This run uses the ASAP7 PDK with modified .lib files. The gates' delay, capacitance and power values were changed, so the results differ from those of the original ASAP7. The other PDK files (.lef, .gds, wire RC) are unchanged.

### config.mk
export PLATFORM = asap7
export DESIGN_NAME = load_store_unit
export DESIGN_NICKNAME = d
export VERILOG_FILES = /design/src/rtl/load_store_unit.sv
export SDC_FILE = /design/constraint.sdc
export NUM_CORES = 1
export LEC_CHECK = 0
export BUFFER_PORTS_ARGS = -buffer_cell BUFx4_ASAP7_75t_R
export CAP_MARGIN = 20
export CELL_PAD_IN_SITES_DETAIL_PLACEMENT = 1
export CELL_PAD_IN_SITES_GLOBAL_PLACEMENT = 1
export CORE_UTILIZATION = 41
export CORNER = WC
export CTS_CLUSTER_SIZE = 28
export DETAILED_ROUTE_END_ITERATION = 16
export GPL_TIMING_DRIVEN = 0
export HOLD_SLACK_MARGIN = 8.0
export PLACE_DENSITY = 0.88
export SETUP_SLACK_MARGIN = 15.0
export SYNTH_ARGS = -nofsm -noshare
export SYNTH_HDL_FRONTEND = slang
export SYNTH_SLANG_ARGS = --single-unit
export TNS_END_PERCENT = 30
export WC_NLDM_LIB_FILES = /design/modified/asap7sc7p5t_AO_RVT_SS_nldm_211120.lib /design/modified/asap7sc7p5t_INVBUF_RVT_SS_nldm_220122.lib /design/modified/asap7sc7p5t_OA_RVT_SS_nldm_211120.lib /design/modified/asap7sc7p5t_SIMPLE_RVT_SS_nldm_211120.lib /design/modified/asap7sc7p5t_SEQ_RVT_SS_nldm_220123.lib
### constraint.sdc
# times in ps, capacitances in fF
create_clock -name CLK -period 820 [get_ports CLK]
set_clock_uncertainty 15 [all_clocks]
set_input_delay 164 -clock CLK [delete_from_list [all_inputs] [get_ports CLK]]
set_output_delay 164 -clock CLK [all_outputs]
set_load 3 [all_outputs]
### src/rtl/load_store_unit.sv
// Load/store unit between a request/response handshake and a registered-read data memory.
// Byte/half accesses (incl. read-modify-write stores) are built only when LSU_SUBWORD_EN is defined.
module load_store_unit (
    input  logic        CLK,
    input  logic        RST,
    input  logic        REQ_VALID,
    output logic        REQ_READY,
    input  logic        REQ_WRITE,
    input  logic [1:0]  REQ_SIZE,
    input  logic        REQ_SIGNED,
    input  logic [31:0] REQ_ADDR,
    input  logic [31:0] REQ_WDATA,
    output logic        RSP_VALID,
    input  logic        RSP_READY,
    output logic [31:0] RSP_RDATA,
    output logic        RSP_ERR,
    output logic        MEM_WE,
    output logic [31:0] MEM_A,
    output logic [31:0] MEM_WD,
    input  logic [31:0] MEM_RD
);

    typedef enum logic [2:0] {IDLE, RD, WAIT, WR, RESP} state_t;

    localparam logic [1:0] SZ_WORD = 2'b10;

    state_t      state;
    state_t      state_nxt;
    logic        accept;
    logic        req_err;
    logic        write_q;
    logic        signed_q;
    logic [1:0]  size_q;
    logic [31:0] addr_q;
    logic [31:0] wdata_q;
    logic [31:0] load_data;
    logic [31:0] store_data;
    logic [31:0] word_addr;

    assign accept    = REQ_VALID && REQ_READY;
    assign word_addr = {2'b00, addr_q[31:2]};

`ifdef LSU_SUBWORD_EN
    localparam logic [1:0] SZ_BYTE = 2'b00;
    localparam logic [1:0] SZ_HALF = 2'b01;

    logic [31:0] merge_q;
    logic [31:0] rmw_word;
    logic [4:0]  byte_shift;
    logic [4:0]  half_shift;
    logic [7:0]  ld_byte;
    logic [15:0] ld_half;

    assign req_err = (REQ_SIZE == 2'b11)
                  || (REQ_SIZE == SZ_HALF && REQ_ADDR[0])
                  || (REQ_SIZE == SZ_WORD && REQ_ADDR[1:0] != 2'b00);

    // Little-endian lanes: byte n lives at bits [8n+7:8n].
    assign byte_shift = {addr_q[1:0], 3'b000};
    assign half_shift = {addr_q[1], 4'b0000};
    assign ld_byte    = MEM_RD[byte_shift +: 8];
    assign ld_half    = MEM_RD[half_shift +: 16];

    // NOTE: every always_comb output gets a default first so no path leaves it unassigned (no latch).
    always_comb begin
        load_data = MEM_RD;
        case (size_q)
            SZ_BYTE: load_data = {{24{signed_q & ld_byte[7]}}, ld_byte};
            SZ_HALF: load_data = {{16{signed_q & ld_half[15]}}, ld_half};
            default: ;
        endcase
    end

    always_comb begin
        rmw_word = MEM_RD;
        if (size_q == SZ_BYTE) rmw_word[byte_shift +: 8]  = wdata_q[7:0];
        else                   rmw_word[half_shift +: 16] = wdata_q[15:0];
    end

    always_ff @(posedge CLK) begin
        if (RST)                 merge_q <= 32'h0;
        else if (state == WAIT)  merge_q <= rmw_word;
    end

    assign store_data = (size_q == SZ_WORD) ? wdata_q : merge_q;
`else
    logic unused_subword;

    assign req_err        = (REQ_SIZE != SZ_WORD) || (REQ_ADDR[1:0] != 2'b00);
    assign load_data      = MEM_RD;
    assign store_data     = wdata_q;
    assign unused_subword = ^{signed_q, size_q, addr_q[1:0]};
`endif

    // NOTE: sequential state uses non-blocking assignments so all registers update together.
    always_ff @(posedge CLK) begin
        if (RST) state <= IDLE;
        else     state <= state_nxt;
    end

    always_comb begin
        state_nxt = state;
        case (state)
            IDLE: begin
                if (REQ_VALID) begin
                    if (req_err)                             state_nxt = RESP;
                    else if (REQ_WRITE && REQ_SIZE == SZ_WORD) state_nxt = WR;
                    else                                     state_nxt = RD;
                end
            end
            RD:      state_nxt = WAIT;
            WAIT:    state_nxt = write_q ? WR : RESP;
            WR:      state_nxt = RESP;
            RESP:    if (RSP_READY) state_nxt = IDLE;
            default: state_nxt = IDLE;
        endcase
    end

    always_comb begin
        REQ_READY = 1'b0;
        RSP_VALID = 1'b0;
        MEM_WE    = 1'b0;
        MEM_A     = 32'h0;
        MEM_WD    = 32'h0;
        case (state)
            IDLE: REQ_READY = !RST;
            RD, WAIT: MEM_A = word_addr;
            WR: begin
                MEM_A  = word_addr;
                MEM_WE = !RST;
                MEM_WD = store_data;
            end
            RESP:    RSP_VALID = 1'b1;
            default: ;
        endcase
    end

    // Request fields are captured once at acceptance; the response data is built from them.
    always_ff @(posedge CLK) begin
        if (RST) begin
            write_q   <= 1'b0;
            signed_q  <= 1'b0;
            size_q    <= 2'b00;
            addr_q    <= 32'h0;
            wdata_q   <= 32'h0;
            RSP_RDATA <= 32'h0;
            RSP_ERR   <= 1'b0;
        end else if (accept) begin
            write_q   <= REQ_WRITE;
            signed_q  <= REQ_SIGNED;
            size_q    <= REQ_SIZE;
            addr_q    <= REQ_ADDR;
            wdata_q   <= REQ_WDATA;
            RSP_RDATA <= 32'h0;
            RSP_ERR   <= req_err;
        end else if (state == WAIT && !write_q) begin
            RSP_RDATA <= load_data;
        end
    end

endmodule

### asap7_excerpts/config.mk
# From asap7/config.mk (excerpt)
# The design's config.mk overrides what is set with ?=.
export DONT_USE_CELLS          = *x1p*_ASAP7* *xp*_ASAP7*
export DONT_USE_CELLS          += SDF* ICG*
export MIN_ROUTING_LAYER       ?= M2
export MIN_CLK_ROUTING_LAYER   ?= M4
export MAX_ROUTING_LAYER       ?= M7
### asap7_excerpts/tech.lef
# From asap7/lef/asap7_tech_1x_201209.lef (excerpt)
LAYER M1
  TYPE ROUTING ;
  DIRECTION VERTICAL ;
  PITCH 0.036 ;
  WIDTH 0.018 ;
END M1
LAYER M2
  TYPE ROUTING ;
  DIRECTION HORIZONTAL ;
  WIDTH 0.018 ;
  PITCH 0.045 0.036 ;
END M2
LAYER M3
  TYPE ROUTING ;
  DIRECTION VERTICAL ;
  PITCH 0.036 ;
  WIDTH 0.018 ;
END M3
LAYER M4
  TYPE ROUTING ;
  DIRECTION HORIZONTAL ;
  PITCH 0.048 ;
  WIDTH 0.024 ;
END M4
LAYER M5
  TYPE ROUTING ;
  DIRECTION VERTICAL ;
  PITCH 0.048 ;
  WIDTH 0.024 ;
END M5
LAYER M6
  TYPE ROUTING ;
  DIRECTION HORIZONTAL ;
  PITCH 0.064 ;
  WIDTH 0.032 ;
END M6
LAYER M7
  TYPE ROUTING ;
  DIRECTION VERTICAL ;
  PITCH 0.064 ;
  WIDTH 0.032 ;
  TYPE ROUTING ;
  DIRECTION VERTICAL ;
END M7
# From asap7/lef/asap7sc7p5t_28_R_1x_220121a.lef (excerpt)
SITE asap7sc7p5t
  CLASS CORE ;
  SIZE 0.054 BY 0.270 ;
END asap7sc7p5t
### asap7_excerpts/setRC.tcl
# From asap7/setRC.tcl (excerpt)
# kohm/um and fF/um, for estimates until the routed wires are extracted.
set_layer_rc -layer M2 -resistance 4.62311E-02 -capacitance 1.84542E-01
set_layer_rc -layer M3 -resistance 3.63251E-02 -capacitance 1.53955E-01
set_layer_rc -layer M4 -resistance 2.03083E-02 -capacitance 1.89434E-01
set_layer_rc -layer M5 -resistance 1.93005E-02 -capacitance 1.71593E-01
set_layer_rc -layer M6 -resistance 1.18619E-02 -capacitance 1.76146E-01
set_layer_rc -layer M7 -resistance 1.25311E-02 -capacitance 1.47030E-01
set_wire_rc -signal -resistance 3.23151E-02 -capacitance 1.73323E-01
set_wire_rc -clock -resistance 5.13971E-02 -capacitance 1.44549E-01
### asap7_excerpts/modified/cells.lib
/* modified .lib (not the original values) */
/* An excerpt, not the whole library; the values are the modified ones that the flow read. Cells:
   for some kinds of gate, the type with the most total area after synthesis of the first run. It
   also covers part of the worst setup path after layout of the first run. Delay tables are given
   for some arcs of that path, cut to the rows and columns near its slews and loads. The other
   tables are samples, cut to their first index points. Units and nominal conditions, the same in
   each file, are given once. Other cells, attributes and tables are omitted. */
/* /design/modified/asap7sc7p5t_AO_RVT_SS_nldm_211120.lib (modified) */
library (asap7sc7p5t_AO_RVT_SS_nldm_211120) {
  delay_model : table_lookup;
  capacitive_load_unit (1,ff);
  leakage_power_unit : "1pW";
  time_unit : "1ps";
  voltage_unit : "1V";
  nom_voltage : 0.63;
  lu_table_template (delay_template_7x7_x1) {
    variable_1 : input_net_transition;
    variable_2 : total_output_net_capacitance;
  }
  power_lut_template (power_template_7x7_x1) {
    variable_1 : input_transition_time;
    variable_2 : total_output_net_capacitance;
  }
  cell (AO21x1_ASAP7_75t_R) {
    area : 0.08748;
    leakage_power () {
      value : 1292.41;
    }
    pin (Y) {
      direction : output;
      function : "(A1 * A2) + (B)";
      timing () {
        related_pin : "A1";
        timing_sense : positive_unate;
        timing_type : combinational;
        cell_rise (delay_template_7x7_x1) {
          index_1 ("5, 10, 20");
          index_2 ("0.72, 1.44, 2.88");
          values ( \
            "33.116, 40.1629, 53.146", \
            "34.8107, 41.8617, 54.8429", \
            "38.0884, 45.0934, 58.0789" \
          );
        }
      }
      internal_power () {
        related_pin : "B";
        when : "(!A1 * !A2)";
        rise_power (power_template_7x7_x1) {
          index_1 ("5, 10");
          index_2 ("0.72, 1.44, 2.88");
          values ( \
            "0.114769, 0.118534, 0.121411", \
            "0.111444, 0.115355, 0.118504" \
          );
        }
      }
    }
    pin (A1) {
      direction : input;
      capacitance : 0.45791;
    }
    pin (A2) {
      direction : input;
      capacitance : 0.470144;
    }
    pin (B) {
      direction : input;
      capacitance : 0.470935;
    }
  }
}
/* /design/modified/asap7sc7p5t_INVBUF_RVT_SS_nldm_220122.lib (modified) */
library (asap7sc7p5t_INVBUF_RVT_SS_nldm_211120) {
  lu_table_template (delay_template_7x7_x1) {
    variable_1 : input_net_transition;
    variable_2 : total_output_net_capacitance;
  }
  cell (BUFx2_ASAP7_75t_R) {
    area : 0.0729;
    pin (Y) {
      direction : output;
      function : "A";
      timing () {
        related_pin : "A";
        timing_sense : positive_unate;
        timing_type : combinational;
        cell_fall (delay_template_7x7_x1) {
          index_1 ("20, 40");
          index_2 ("5.76, 11.52");
          values ( \
            "50.0579, 66.0101", \
            "57.7657, 73.5525" \
          );
        }
      }
    }
    pin (A) {
      direction : input;
      capacitance : 0.45585;
    }
  }
  cell (BUFx6f_ASAP7_75t_R) {
    area : 0.1458;
    leakage_power () {
      value : 5205.09;
    }
    pin (Y) {
      direction : output;
      function : "A";
    }
    pin (A) {
      direction : input;
      capacitance : 1.00732;
    }
  }
  cell (INVx1_ASAP7_75t_R) {
    area : 0.04374;
    leakage_power () {
      value : 473.796;
    }
    pin (Y) {
      direction : output;
      function : "!A";
    }
    pin (A) {
      direction : input;
      capacitance : 0.474588;
    }
  }
  cell (INVx2_ASAP7_75t_R) {
    area : 0.05832;
    pin (Y) {
      direction : output;
      function : "!A";
      timing () {
        related_pin : "A";
        timing_sense : negative_unate;
        timing_type : combinational;
        cell_fall (delay_template_7x7_x1) {
          index_1 ("20, 40");
          index_2 ("1.44, 2.88, 5.76");
          values ( \
            "22.4241, 29.7287, 42.1458", \
            "30.2445, 40.4137, 55.7729" \
          );
        }
      }
    }
    pin (A) {
      direction : input;
      capacitance : 0.909675;
    }
  }
}
/* /design/modified/asap7sc7p5t_OA_RVT_SS_nldm_211120.lib (modified) */
library (asap7sc7p5t_OA_RVT_SS_nldm_211120) {
  lu_table_template (delay_template_7x7_x1) {
    variable_1 : input_net_transition;
    variable_2 : total_output_net_capacitance;
  }
  cell (OA211x2_ASAP7_75t_R) {
    area : 0.11664;
    leakage_power () {
      value : 2558.98;
    }
    pin (Y) {
      direction : output;
      function : "(A1 * B * C) + (A2 * B * C)";
      timing () {
        related_pin : "A1";
        timing_sense : positive_unate;
        timing_type : combinational;
        cell_rise (delay_template_7x7_x1) {
          index_1 ("5, 10");
          index_2 ("1.44, 2.88");
          values ( \
            "47.2924, 55.448", \
            "49.0268, 57.1624" \
          );
        }
      }
    }
    pin (A1) {
      direction : input;
      capacitance : 0.434417;
    }
    pin (A2) {
      direction : input;
      capacitance : 0.462147;
    }
    pin (B) {
      direction : input;
      capacitance : 0.350344;
    }
    pin (C) {
      direction : input;
      capacitance : 0.36015;
    }
  }
}
/* /design/modified/asap7sc7p5t_SIMPLE_RVT_SS_nldm_211120.lib (modified) */
library (asap7sc7p5t_SIMPLE_RVT_SS_nldm_211120) {
  lu_table_template (delay_template_7x7_x1) {
    variable_1 : input_net_transition;
    variable_2 : total_output_net_capacitance;
  }
  power_lut_template (power_template_7x7_x1) {
    variable_1 : input_transition_time;
    variable_2 : total_output_net_capacitance;
  }
  cell (AND3x1_ASAP7_75t_R) {
    area : 0.08748;
    leakage_power () {
      value : 1100.69;
    }
    pin (Y) {
      direction : output;
      function : "(A * B * C)";
      timing () {
        related_pin : "A";
        timing_sense : positive_unate;
        timing_type : combinational;
        cell_rise (delay_template_7x7_x1) {
          index_1 ("5, 10, 20");
          index_2 ("0.72, 1.44");
          values ( \
            "44.9846, 53.1679", \
            "46.6826, 54.8177", \
            "50.5749, 58.7339" \
          );
        }
      }
      internal_power () {
        related_pin : "C";
        rise_power (power_template_7x7_x1) {
          index_1 ("5, 10, 20");
          index_2 ("0.72, 1.44");
          values ( \
            "0.0702708, 0.0728821", \
            "0.0685938, 0.071147", \
            "0.0662577, 0.0686494" \
          );
        }
      }
    }
    pin (A) {
      direction : input;
      capacitance : 0.521235;
    }
    pin (B) {
      direction : input;
      capacitance : 0.485576;
    }
    pin (C) {
      direction : input;
      capacitance : 0.484826;
    }
  }
  cell (NAND2x1_ASAP7_75t_R) {
    area : 0.08748;
    leakage_power () {
      value : 1315.67;
    }
    pin (Y) {
      direction : output;
      function : "(!A) + (!B)";
      timing () {
        related_pin : "A";
        timing_sense : negative_unate;
        timing_type : combinational;
        cell_rise (delay_template_7x7_x1) {
          index_1 ("5, 10");
          index_2 ("0.72, 1.44, 2.88");
          values ( \
            "25.0597, 33.0058, 48.5631", \
            "27.8123, 35.8266, 51.4485" \
          );
        }
      }
    }
    pin (A) {
      direction : input;
      capacitance : 0.721421;
    }
    pin (B) {
      direction : input;
      capacitance : 0.721066;
    }
  }
  cell (NOR2x1_ASAP7_75t_R) {
    area : 0.08748;
    leakage_power () {
      value : 1366.06;
    }
    pin (Y) {
      direction : output;
      function : "(!A * !B)";
      timing () {
        related_pin : "B";
        timing_sense : negative_unate;
        timing_type : combinational;
        cell_rise (delay_template_7x7_x1) {
          index_1 ("20, 40, 80");
          index_2 ("0.72, 1.44");
          values ( \
            "24.9358, 32.0831", \
            "30.9447, 40.5615", \
            "38.3786, 51.0268" \
          );
        }
      }
    }
    pin (A) {
      direction : input;
      capacitance : 0.902597;
    }
    pin (B) {
      direction : input;
      capacitance : 0.917428;
    }
  }
  cell (OR3x1_ASAP7_75t_R) {
    area : 0.08748;
    leakage_power () {
      value : 1201.74;
    }
    pin (Y) {
      direction : output;
      function : "(A) + (B) + (C)";
      timing () {
        related_pin : "A";
        timing_sense : positive_unate;
        timing_type : combinational;
        cell_fall (delay_template_7x7_x1) {
          index_1 ("20, 40");
          index_2 ("0.72, 1.44");
          values ( \
            "72.6209, 81.9029", \
            "81.9343, 91.1586" \
          );
        }
      }
    }
    pin (A) {
      direction : input;
      capacitance : 0.598605;
    }
    pin (B) {
      direction : input;
      capacitance : 0.556884;
    }
    pin (C) {
      direction : input;
      capacitance : 0.557452;
    }
  }
  cell (TIELOx1_ASAP7_75t_R) {
    area : 0.04374;
    leakage_power () {
      value : 2.27021;
    }
    pin (L) {
      direction : output;
      function : "0";
    }
  }
}
/* /design/modified/asap7sc7p5t_SEQ_RVT_SS_nldm_220123.lib (modified) */
library (asap7sc7p5t_SEQ_RVT_SS_nldm_220123) {
  lu_table_template (delay_template_7x7) {
    variable_1 : input_net_transition;
    variable_2 : total_output_net_capacitance;
  }
  power_lut_template (passive_power_template_7x1) {
    variable_1 : input_transition_time;
  }
  cell (DFFHQNx1_ASAP7_75t_R) {
    area : 0.2916;
    leakage_power () {
      value : 2329.7;
    }
    pin (QN) {
      direction : output;
      function : "IQN";
      timing () {
        related_pin : "CLK";
        timing_sense : non_unate;
        timing_type : rising_edge;
        cell_rise (delay_template_7x7) {
          index_1 ("40, 80");
          index_2 ("0.72, 1.44");
          values ( \
            "116.087, 126.998", \
            "130.859, 141.813" \
          );
        }
      }
    }
    pin (CLK) {
      direction : input;
      capacitance : 0.410907;
      internal_power () {
        when : "(!D * !QN)";
        fall_power (passive_power_template_7x1) {
          index_1 ("5, 10, 20");
          values ( \
            "0.464841, 0.462675, 0.458455" \
          );
        }
      }
    }
    pin (D) {
      direction : input;
      capacitance : 0.482748;
    }
    ff (IQN,IQNN) {
      clocked_on : "CLK";
      next_state : "!D";
    }
  }
}
# results with the modified .lib
=== Yosys cells after proc, flatten, opt, wreduce, memory -nomap -nowiden ===
Index checks and enable logic that the tools add are counted.

* Register bits after elaboration: 101
* Output and inout port bits: 100

* Eq/ne operators: 8
* Multiplexer cells: 11
* Reduce and logical (&&, ||, !) cells: 11

{| class="wikitable"
|+ Operator list
! operator !! count
|-
| $mux W32 || 1
|-
| $mux W30 || 1
|-
| $pmux W3 S5 || 1
|-
| $mux W3 || 4
|-
| $eq A3 B2 Y1 const B || 2
|-
| $ne A2 B2 Y1 const B || 3
|-
| $eq A3 B1 Y1 const B || 1
|-
| $eq A3 B3 Y1 const B || 1
|-
| $logic_and A1 B1 Y1 || 3
|-
| $logic_not A3 Y1 || 1
|-
| $mux W1 || 3
|-
| $reduce_or A3 Y1 || 1
|-
| $eq A2 B2 Y1 const B || 1
|-
| $logic_not A1 Y1 || 2
|-
| $mux W2 || 1
|-
| $reduce_and A2 Y1 || 1
|-
| $reduce_bool A2 Y1 || 1
|-
| $reduce_or A2 Y1 || 1
|-
| $logic_or A1 B1 Y1 || 1
|}

=== Longest topological paths before layout ===
Gate-level depths: netlist of the first run.

* Depth in word-level cells: 6
* Mapped depth: 8
* Depth with buffers taken out: 4

=== Worst setup path before layout of the first run ===
Ideal clock, no wire load.

* Path kind: reg-to-output
* Start: reg state[2]
* End: out MEM_WD[10]
* Arrival time: 431.0 ps
* Slack: 210.0 ps
* Stages on the path, launching flop included: 7
* Buffers on the path: 3
* Cells stage by stage: DFFHQNx1 -> BUFx4f -> INVx1 -> OR3x1 -> BUFx2 -> BUFx2 -> NOR2x1

* Word-level cells in the longest chain between the ends: 2

{| class="wikitable"
|+ Ends and longest elaborated chain
! item !! RTL line !! RTL
|-
| start, declared || 27 || <nowiki>state_t state;</nowiki>
|-
| start signal, assigned || 98 || <nowiki>else state <= state_nxt;</nowiki>
|-
| $eq A3 B2 Y1 || 125 || <nowiki>case (state)</nowiki>
|-
| $mux W32 || 125 ||
|-
| end, declared || 19 || <nowiki>output logic [31:0] MEM_WD,</nowiki>
|}

No other way between the ends.

=== Worst setup path after layout of the first run ===
* Start: reg state[2]
* End: out MEM_WD[17]

Same word-level chain as after synthesis.

=== Use of the excerpt's cells after synthesis of the first run ===
{| class="wikitable"
|+ Instances and area
! cell type !! count !! total area (µm²)
|-
| DFFHQNx1 || 99 || 28.868
|-
| AND3x1 || 96 || 8.398
|-
| AO21x1 || 64 || 5.599
|-
| BUFx6f || 36 || 5.249
|-
| INVx1 || 103 || 4.505
|-
| OA211x2 || 33 || 3.849
|-
| NAND2x1 || 36 || 3.149
|-
| NOR2x1 || 35 || 3.062
|-
| BUFx2 || 37 || 2.697
|-
| OR3x1 || 3 || 0.262
|-
| TIELOx1 || 1 || 0.044
|-
| types not in the excerpt (12) || 18 || 2.129
|-
| total || 561 || 67.812
|}

=== Slew, load and delay along the final worst setup path of the first run ===
Extracted parasitics: loads include the wires, and delays are computed at the effective capacitance, not at the whole load.

* Path kind: reg-to-output
* Clock arrival at the launching flip-flop: 102.6 ps

{| class="wikitable"
|+ Arcs
! cell type !! timing arc !! edge in and out !! wire delay to the input (ps) !! input transition (ps) !! load (fF) !! arc delay (ps)
|-
| DFFHQNx1 || CLK to QN || rise to rise || 0.0 || 43.3 || 0.93 || 120.4
|-
| BUFx4f || A to Y || rise to rise || 0.1 || 43.8 || 7.10 || 48.0
|-
| INVx2 || A to Y || rise to fall || 0.7 || 35.4 || 1.59 || 29.4
|-
| OR3x1 || A to Y || fall to fall || 0.1 || 29.5 || 0.50 || 74.3
|-
| BUFx2 || A to Y || fall to fall || 0.0 || 27.5 || 6.32 || 53.9
|-
| BUFx3 || A to Y || fall to fall || 1.3 || 44.5 || 10.52 || 60.4
|-
| NOR2x1 || B to Y || fall to rise || 0.4 || 49.6 || 0.94 || 35.8
|-
| BUFx4 || A to Y || rise to rise || 0.1 || 45.1 || 3.19 || 53.7
|}

* Arrival time: 581.4 ps
* Data required time: 641.0 ps
* Slack: 59.6 ps

# results with the modified .lib
==> implementation parameters, run 1 <==
Parameter                              Value

Placed design
  Final weighted congestion in routability-driven placement    0.5849
  Post-DP HPWL    1.381 mm
  Post-place setup slack    147.8 ps
  Area post-placement    91.01 um2
  IO Port Bufs    200

Min path
  Min-delay worst type    in -> reg

Timing
  Maximum clock frequency    1315 MHz
  Fin crit share    92.73%
  Final count of negative-setup-slack endpoints    0
  Least-Margin Pin Slew    109.4 ps
  Sum of negative setup slack    0 ps
  Worst slew margin relative to its limit    65.81%
  Minimum clock period    760.4 ps
  PnR worst setup slack    59.64 ps
  RSZ-0062 raised after global routing    no
  Pins Over Slew Limit    0
  Final Hold Violating Endpoints    0
  Worst slack on hold paths    68.57 ps

Run
  Max capacitance violation total    0

Synthesis
  Per-instance average area after synthesis    0.1209 um2
  Flop and latch count out of synthesis    99
  Fraction of the yosys area taken by sequential cells    42.57%
  Count of unique library cells instantiated by Yosys    23
  Post-Synthesis Cells    561
  Area of the mapped netlist    67.81 um2
  Yosys Warn Count    1

Route
  DR WL M3    835 um
  Count of antenna-violating nets left after detailed routing    0
  Routed wire length    1.738 mm
  Number of design rule violations left after detail routing    0
  DR WL M4    134 um
  Initial DRC Count    100
  Number of iterations in the first detailed-routing pass    3
  Via count    5,355
  Post-route M2 wirelength    656 um
  Per-cell via count in the routed design    6.141
  Drt wl/cell    1.993 um

Cells and area
  Final-stage net count    877
  Area overhead of the layout relative to synthesis    36.98%
  Number of fillers in the final layout    1,215
  Count of antenna diodes in the layout    0
  Share of layout cells above drive strength 1    43.06%
  Area of all placed cells without fillers    92.89 um2

GRT
  Sum of overflow across all layers after global routing    0
  Pin count of the biggest net entering global routing    17
  Vias in the first global route    5,610
  Global-route wire length before repair    2.767 mm
  GRT Util Overall    9.664%

Critical path
  Element type at the critical path end    output pin
  Maximum net fanout on the critical path    10
  Crit Path Category    reg -> out
  Family with the most delay on the worst path    buffers and inverters
  Crit path largest cell delay    120 ps
  CP Data Required Time    641 ps
  Critical path data arrival time    581 ps
  Combined buffer and inverter count along the critical path    5
  CP cell instances    BUFx4f > INVx2 > OR3x1 > BUFx2 > BUFx3 > NOR2x1 > BUFx4
  Critical path startpoint category    register
  Slowest cell on the critical path    DFFHQNx1_ASAP7_75t_R

CTS
  Clock buffer depth    2
  Number of levels in the clock H-tree    3
  Buffer type at the clock tree root    BUFx4_ASAP7_75t_R
  Number of buffers added by the clock tree synthesis step    9
  Clock latency on the worst-skew pair    104 ps
  Register clock-pin slew on the reported worst setup and hold paths    43 ps
  Sinks on Clock Net    99
  TritonCTS clock tree    done
  Post-CTS Hold Fix Bufs    0

Power
  Maximum vdd drop    1.541 mV
  Net switching power figure    0.1550 mW
  Sequential share of power    40.0%
  Internal power    0.3109 mW
  Pwr Density    5030 nW/um2
  Sw Share    33.17%
  Leakage power    1358 nW
  Combinational cell fraction of total power    47.7%
  Clock power frac    12.3%
  Overall Power    0.4672 mW

Die
  Core outline area    162.4 um2
  Die Ht    14.86 um
  Die width    14.86 um
  Count of standard-cell rows    47
  Die Outline Area    220.8 um2
  Starting utilization of the core area    41.75%
  Top-level port count    204

Status
  Status    complete, no violations
==> through the flow <==
| stage | util (%) | cells |
|---|---|---|
| 2_1_floorplan | - | 562 |
| 3_3_place_gp | 56.04 | 856 |
| 3_5_place_dp | 56.04 | 856 |
| 4_1_cts | 57.16 | 872 |
| 5_1_grt | 57.20 | 872 |
| 6_report | 57.20 | 872 |
==> layout make-up <==
| class | count | area (um2) | area share [%] |
|---|---|---|---|
| sequential | 99 | 28.87 | 31.08 |
| multi-input combinational | 281 | 26.07 | 28.06 |
| timing repair buffer | 200 | 20.41 | 21.97 |
| buffer | 77 | 8.369 | 9.010 |
| inverter | 103 | 4.520 | 4.866 |
| tap | 94 | 2.741 | 2.951 |
| clock buffer | 11 | 1.108 | 1.193 |
| clock inverter | 5 | 0.7144 | 0.7691 |
| tie | 2 | 0.08748 | 0.09418 |
==> what timing repair did <==
action | in CTS | in global routing
setup buffers | 0 | 0
setup endpoints to repair | 0 | 30
gates resized for setup | 0 | 4
==> cells by family after synthesis <==
group                  Yosys count  share of synthesized area [%]
buffers and inverters          180                          18.92
and+or+nand+nor                176                          23.07
AOI/OAI and AO/OA              105                          15.37
DFF                             99                          42.57
other                            1                        0.06450
==> cells in the mapped netlist (all sizes together) <==
| cell | count | area [um2] |
|---|---|---|
| AND3 | 97 | 8.602 |
| OA21 | 3 | 0.3062 |
| AND2 | 2 | 0.1750 |
| AND4 | 1 | 0.1021 |
| AOI211 | 1 | 0.1750 |
| AO32 | 1 | 0.1166 |
| OA211 | 33 | 3.849 |
| TIELO | 1 | 0.04374 |
| NAND2 | 37 | 3.295 |
| NOR2 | 36 | 3.208 |
| INV | 103 | 4.505 |
| BUF | 77 | 8.325 |
| AO21 | 64 | 5.599 |
| OAI22 | 1 | 0.1458 |
| OAI21 | 2 | 0.2333 |
| DFFHQN | 99 | 28.87 |
| OR3 | 3 | 0.2624 |
==> final timing paths <==
kind	startpoint	slack [ps]	endpoint	cells after the start
max	state[2]$_SDFFE_PP0P_	60	MEM_WD[17]	7
min	RST	69	state[2]$_SDFFE_PP0P_	2
max reg2reg	state[2]$_SDFFE_PP0P_	249	RSP_RDATA[25]$_SDFFE_PP0P_	8
min reg2reg	RSP_ERR$_SDFFE_PP0P_	111	RSP_ERR$_SDFFE_PP0P_	1
==> layer usage <==
layer | GRT usage (%) | up-vias | part of all wire [%]
M2 | 19.75 | 2735 | 38
M4 | 3.420 | 138 | 7.7
M1 | - | 2171 | -
M7 | 0 | - | 0
M3 | 19.50 | 311 | 48
M6 | 0 | 0 | 0
M5 | 4.513 | 0 | 6.4
==> power groups by stage <==
stage | Combinational [mW] | Sequential [mW] | Clock, mW
after CTS | 0.224 | 0.187 | 0.0581
final | 0.223 | 0.187 | 0.0573
after global placement | 0.219 | 0.192 | 0
after global routing | 0.234 | 0.189 | 0.0621
after floorplan | 0.169 | 0.191 | 0
after detailed placement | 0.223 | 0.193 | 0
==> registers in the layout, summed over array words and instances, names as in the netlist <==
register,cells
RSP_ERR,1
RSP_RDATA,32
addr_q,30
state,3
store_data,32
write_q,1
==> cells in the final DEF (no fill, tap or decap), types with 3 or more instances in the layout <==
master                netlist  routed
BUFx4_ASAP7_75t_R           0     209
INVx1_ASAP7_75t_R         103     102
DFFHQNx1_ASAP7_75t_R       99      99
AND3x1_ASAP7_75t_R         96      96
AO21x1_ASAP7_75t_R         64      64
BUFx6f_ASAP7_75t_R         36      36
NAND2x1_ASAP7_75t_R        36      36
BUFx2_ASAP7_75t_R          37      35
NOR2x1_ASAP7_75t_R         35      35
OA211x2_ASAP7_75t_R        33      33
BUFx3_ASAP7_75t_R           3       6
OR3x1_ASAP7_75t_R           3       3
OA21x2_ASAP7_75t_R          3       3
(Power assumes the default switching activity.)
==> run 2: changes to the inputs <==
- RECOVER_POWER: default -> 25
# results with the modified .lib
==> implementation parameters, run 2 (synthesis gave the netlist of run 1 again) <==
Parameter                              Value

CTS
  Post-CTS Hold Fix Bufs    0
  Buffer type at the clock tree root    BUFx4_ASAP7_75t_R
  TritonCTS clock tree    done
  Register clock-pin slew on the reported worst setup and hold paths    44 ps
  Clock latency on the worst-skew pair    104 ps
  Number of levels in the clock H-tree    3
  Sinks on Clock Net    99
  Clock buffer depth    2
  Number of buffers added by the clock tree synthesis step    9

Critical path
  Instance count on the critical path    7
  Combined buffer and inverter count along the critical path    5
  Maximum net fanout on the critical path    10
  Crit Path Category    reg -> out
  Critical path data arrival time    582 ps
  CP cell instances    BUFx4f > INVx2 > OR3x1 > BUFx2 > BUFx3 > NOR2x1 > BUFx4
  Critical path startpoint category    register
  Reg2reg setup slack    205 ps
  Reg-to-Reg Start    state[1]$_SDFFE_PP0P_
  Number of cells on the worst reg-to-reg path    6
  Element type at the critical path end    output pin
  Slowest cell on the critical path    DFFHQNx1_ASAP7_75t_R
  Crit path largest cell delay    121 ps
  Capture instance of the worst register-to-register path    addr_q[29]$_SDFFE_PP0P_
  Family with the most delay on the worst path    buffers and inverters
  CP Data Required Time    641 ps

Route
  Count of antenna-violating nets left after detailed routing    0
  Per-cell via count in the routed design    6.144
  Via count    5,358
  Number of iterations in the first detailed-routing pass    4
  Initial DRC Count    101
  Number of design rule violations left after detail routing    0
  Routed wire length    1.743 mm
  Drt wl/cell    1.999 um

GRT
  Sum of overflow across all layers after global routing    0
  Vias in the first global route    5,610
  Pin count of the biggest net entering global routing    17
  GRT Util Overall    9.664%
  Global-route wire length before repair    2.767 mm

Die
  Die Outline Area    220.8 um2
  Count of standard-cell rows    47
  Die width    14.86 um
  Die Ht    14.86 um
  Top-level port count    204
  Core outline area    162.4 um2
  Starting utilization of the core area    41.75%

Cells and area
  Number of fillers in the final layout    1,217
  Layout Cells excl Fill    872
  Count of antenna diodes in the layout    0
  Most used cells in the layout excluding fill and tap cells    BUFx4_ASAP7_75t_R, INVx1_ASAP7_75t_R, DFFHQNx1_ASAP7_75t_R
  Final-stage net count    877
  Share of layout cells above drive strength 1    42.80%
  Area overhead of the layout relative to synthesis    36.61%
  Most frequent standard cell in the layout excluding fill and tap cells    BUFx4_ASAP7_75t_R

Timing
  Sum of negative setup slack    0 ps
  Least-Margin Pin Slew    201.2 ps
  Final Hold Violating Endpoints    0
  RSZ-0062 raised after global routing    no
  Minimum clock period    761.2 ps
  Final count of negative-setup-slack endpoints    0
  Worst slew margin relative to its limit    37.13%
  PnR worst setup slack    58.79 ps
  Maximum clock frequency    1314 MHz
  Pins Over Slew Limit    0
  Fin crit share    92.83%
  Worst slack on hold paths    67.32 ps

Min path
  Instance count along the most critical hold path    2
  Critical hold path startpoint    RST
  Min-delay worst type    in -> reg
  Worst Hold Endpoint    state[2]$_SDFFE_PP0P_

Placed design
  Post-place setup slack    147.8 ps
  Placed cell count    856
  IO Port Bufs    200
  Post-DP HPWL    1.381 mm
  Final weighted congestion in routability-driven placement    0.5849

Power
  Leakage power    1354 nW
  Overall Power    0.4650 mW
  Pwr Density    5019 nW/um2
  Maximum vdd drop    1.536 mV

Run
  Max capacitance violation total    0

Status
  Status    complete, no violations
run 2: changes by cell type in the layout (fill, tap and decap cells not counted):
cell                 delta
NAND2x1_ASAP7_75t_R     +1
AND3x1_ASAP7_75t_R      +1
BUFx6f_ASAP7_75t_R      -1
BUFx2_ASAP7_75t_R       +1
NAND2x2_ASAP7_75t_R     -1
AND3x4_ASAP7_75t_R      -1
run 2: through the flow:
| step | util (%) | cell area [um2] |
|---|---|---|
| after floorplan | - | 67.86 |
| after global placement | 56.04 | 91.01 |
| after detailed placement | 56.04 | 91.01 |
| after CTS | 57.16 | 92.83 |
| after global routing | 57.04 | 92.64 |
| final | 57.04 | 92.64 |
run 2: final cells by class:
| class | instances | area [um2] | share of cell area [%] |
|---|---|---|---|
| sequential | 99 | 28.87 | 31.16 |
| multi-input combinational | 281 | 25.89 | 27.95 |
| timing repair buffer | 200 | 20.41 | 22.03 |
| buffer | 77 | 8.296 | 8.955 |
| inverter | 103 | 4.520 | 4.879 |
| tap | 94 | 2.741 | 2.959 |
| clock buffer | 11 | 1.108 | 1.196 |
| clock inverter | 5 | 0.7144 | 0.7712 |
| tie | 2 | 0.08748 | 0.09443 |
run 2: worst max path at each step:
stage	startpoint	end	slack, ps
floorplan	state[2]$_SDFFE_PP0P_	MEM_WD[10]	210
finish	state[2]$_SDFFE_PP0P_	MEM_WD[17]	59
global placement	state[2]$_SDFFE_PP0P_	MEM_WD[3]	148
CTS	state[2]$_SDFFE_PP0P_	MEM_WD[3]	18
detailed placement	state[2]$_SDFFE_PP0P_	MEM_WD[3]	148
global route	state[2]$_SDFFE_PP0P_	MEM_WD[1]	32
run 2: routing by layer:
layer	vias to the layer above	part of all wire (%)	global-route usage, %	wire, um
M1	2171	-	-	-
M2	2740	38	19.75	660
M3	309	48	19.50	839
M4	138	7.6	3.420	132
M5	0	6.4	4.513	111
M6	0	0	0	0
M7	-	0	0	0
run 2: repair_timing:
action / in CTS / in global routing
gates resized for setup: 0 / 4
endpoints found under the setup margin: 0 / 30
setup buffers: 0 / 0
run 2: where the power goes:
group / total, mW / switching (mW) / internal [mW]
clock: 0.0573 / 0.0368 / 0.0205
sequential: 0.187 / 0.0139 / 0.173
combinational: 0.221 / 0.104 / 0.116
total: 0.465 / 0.154 / 0.309
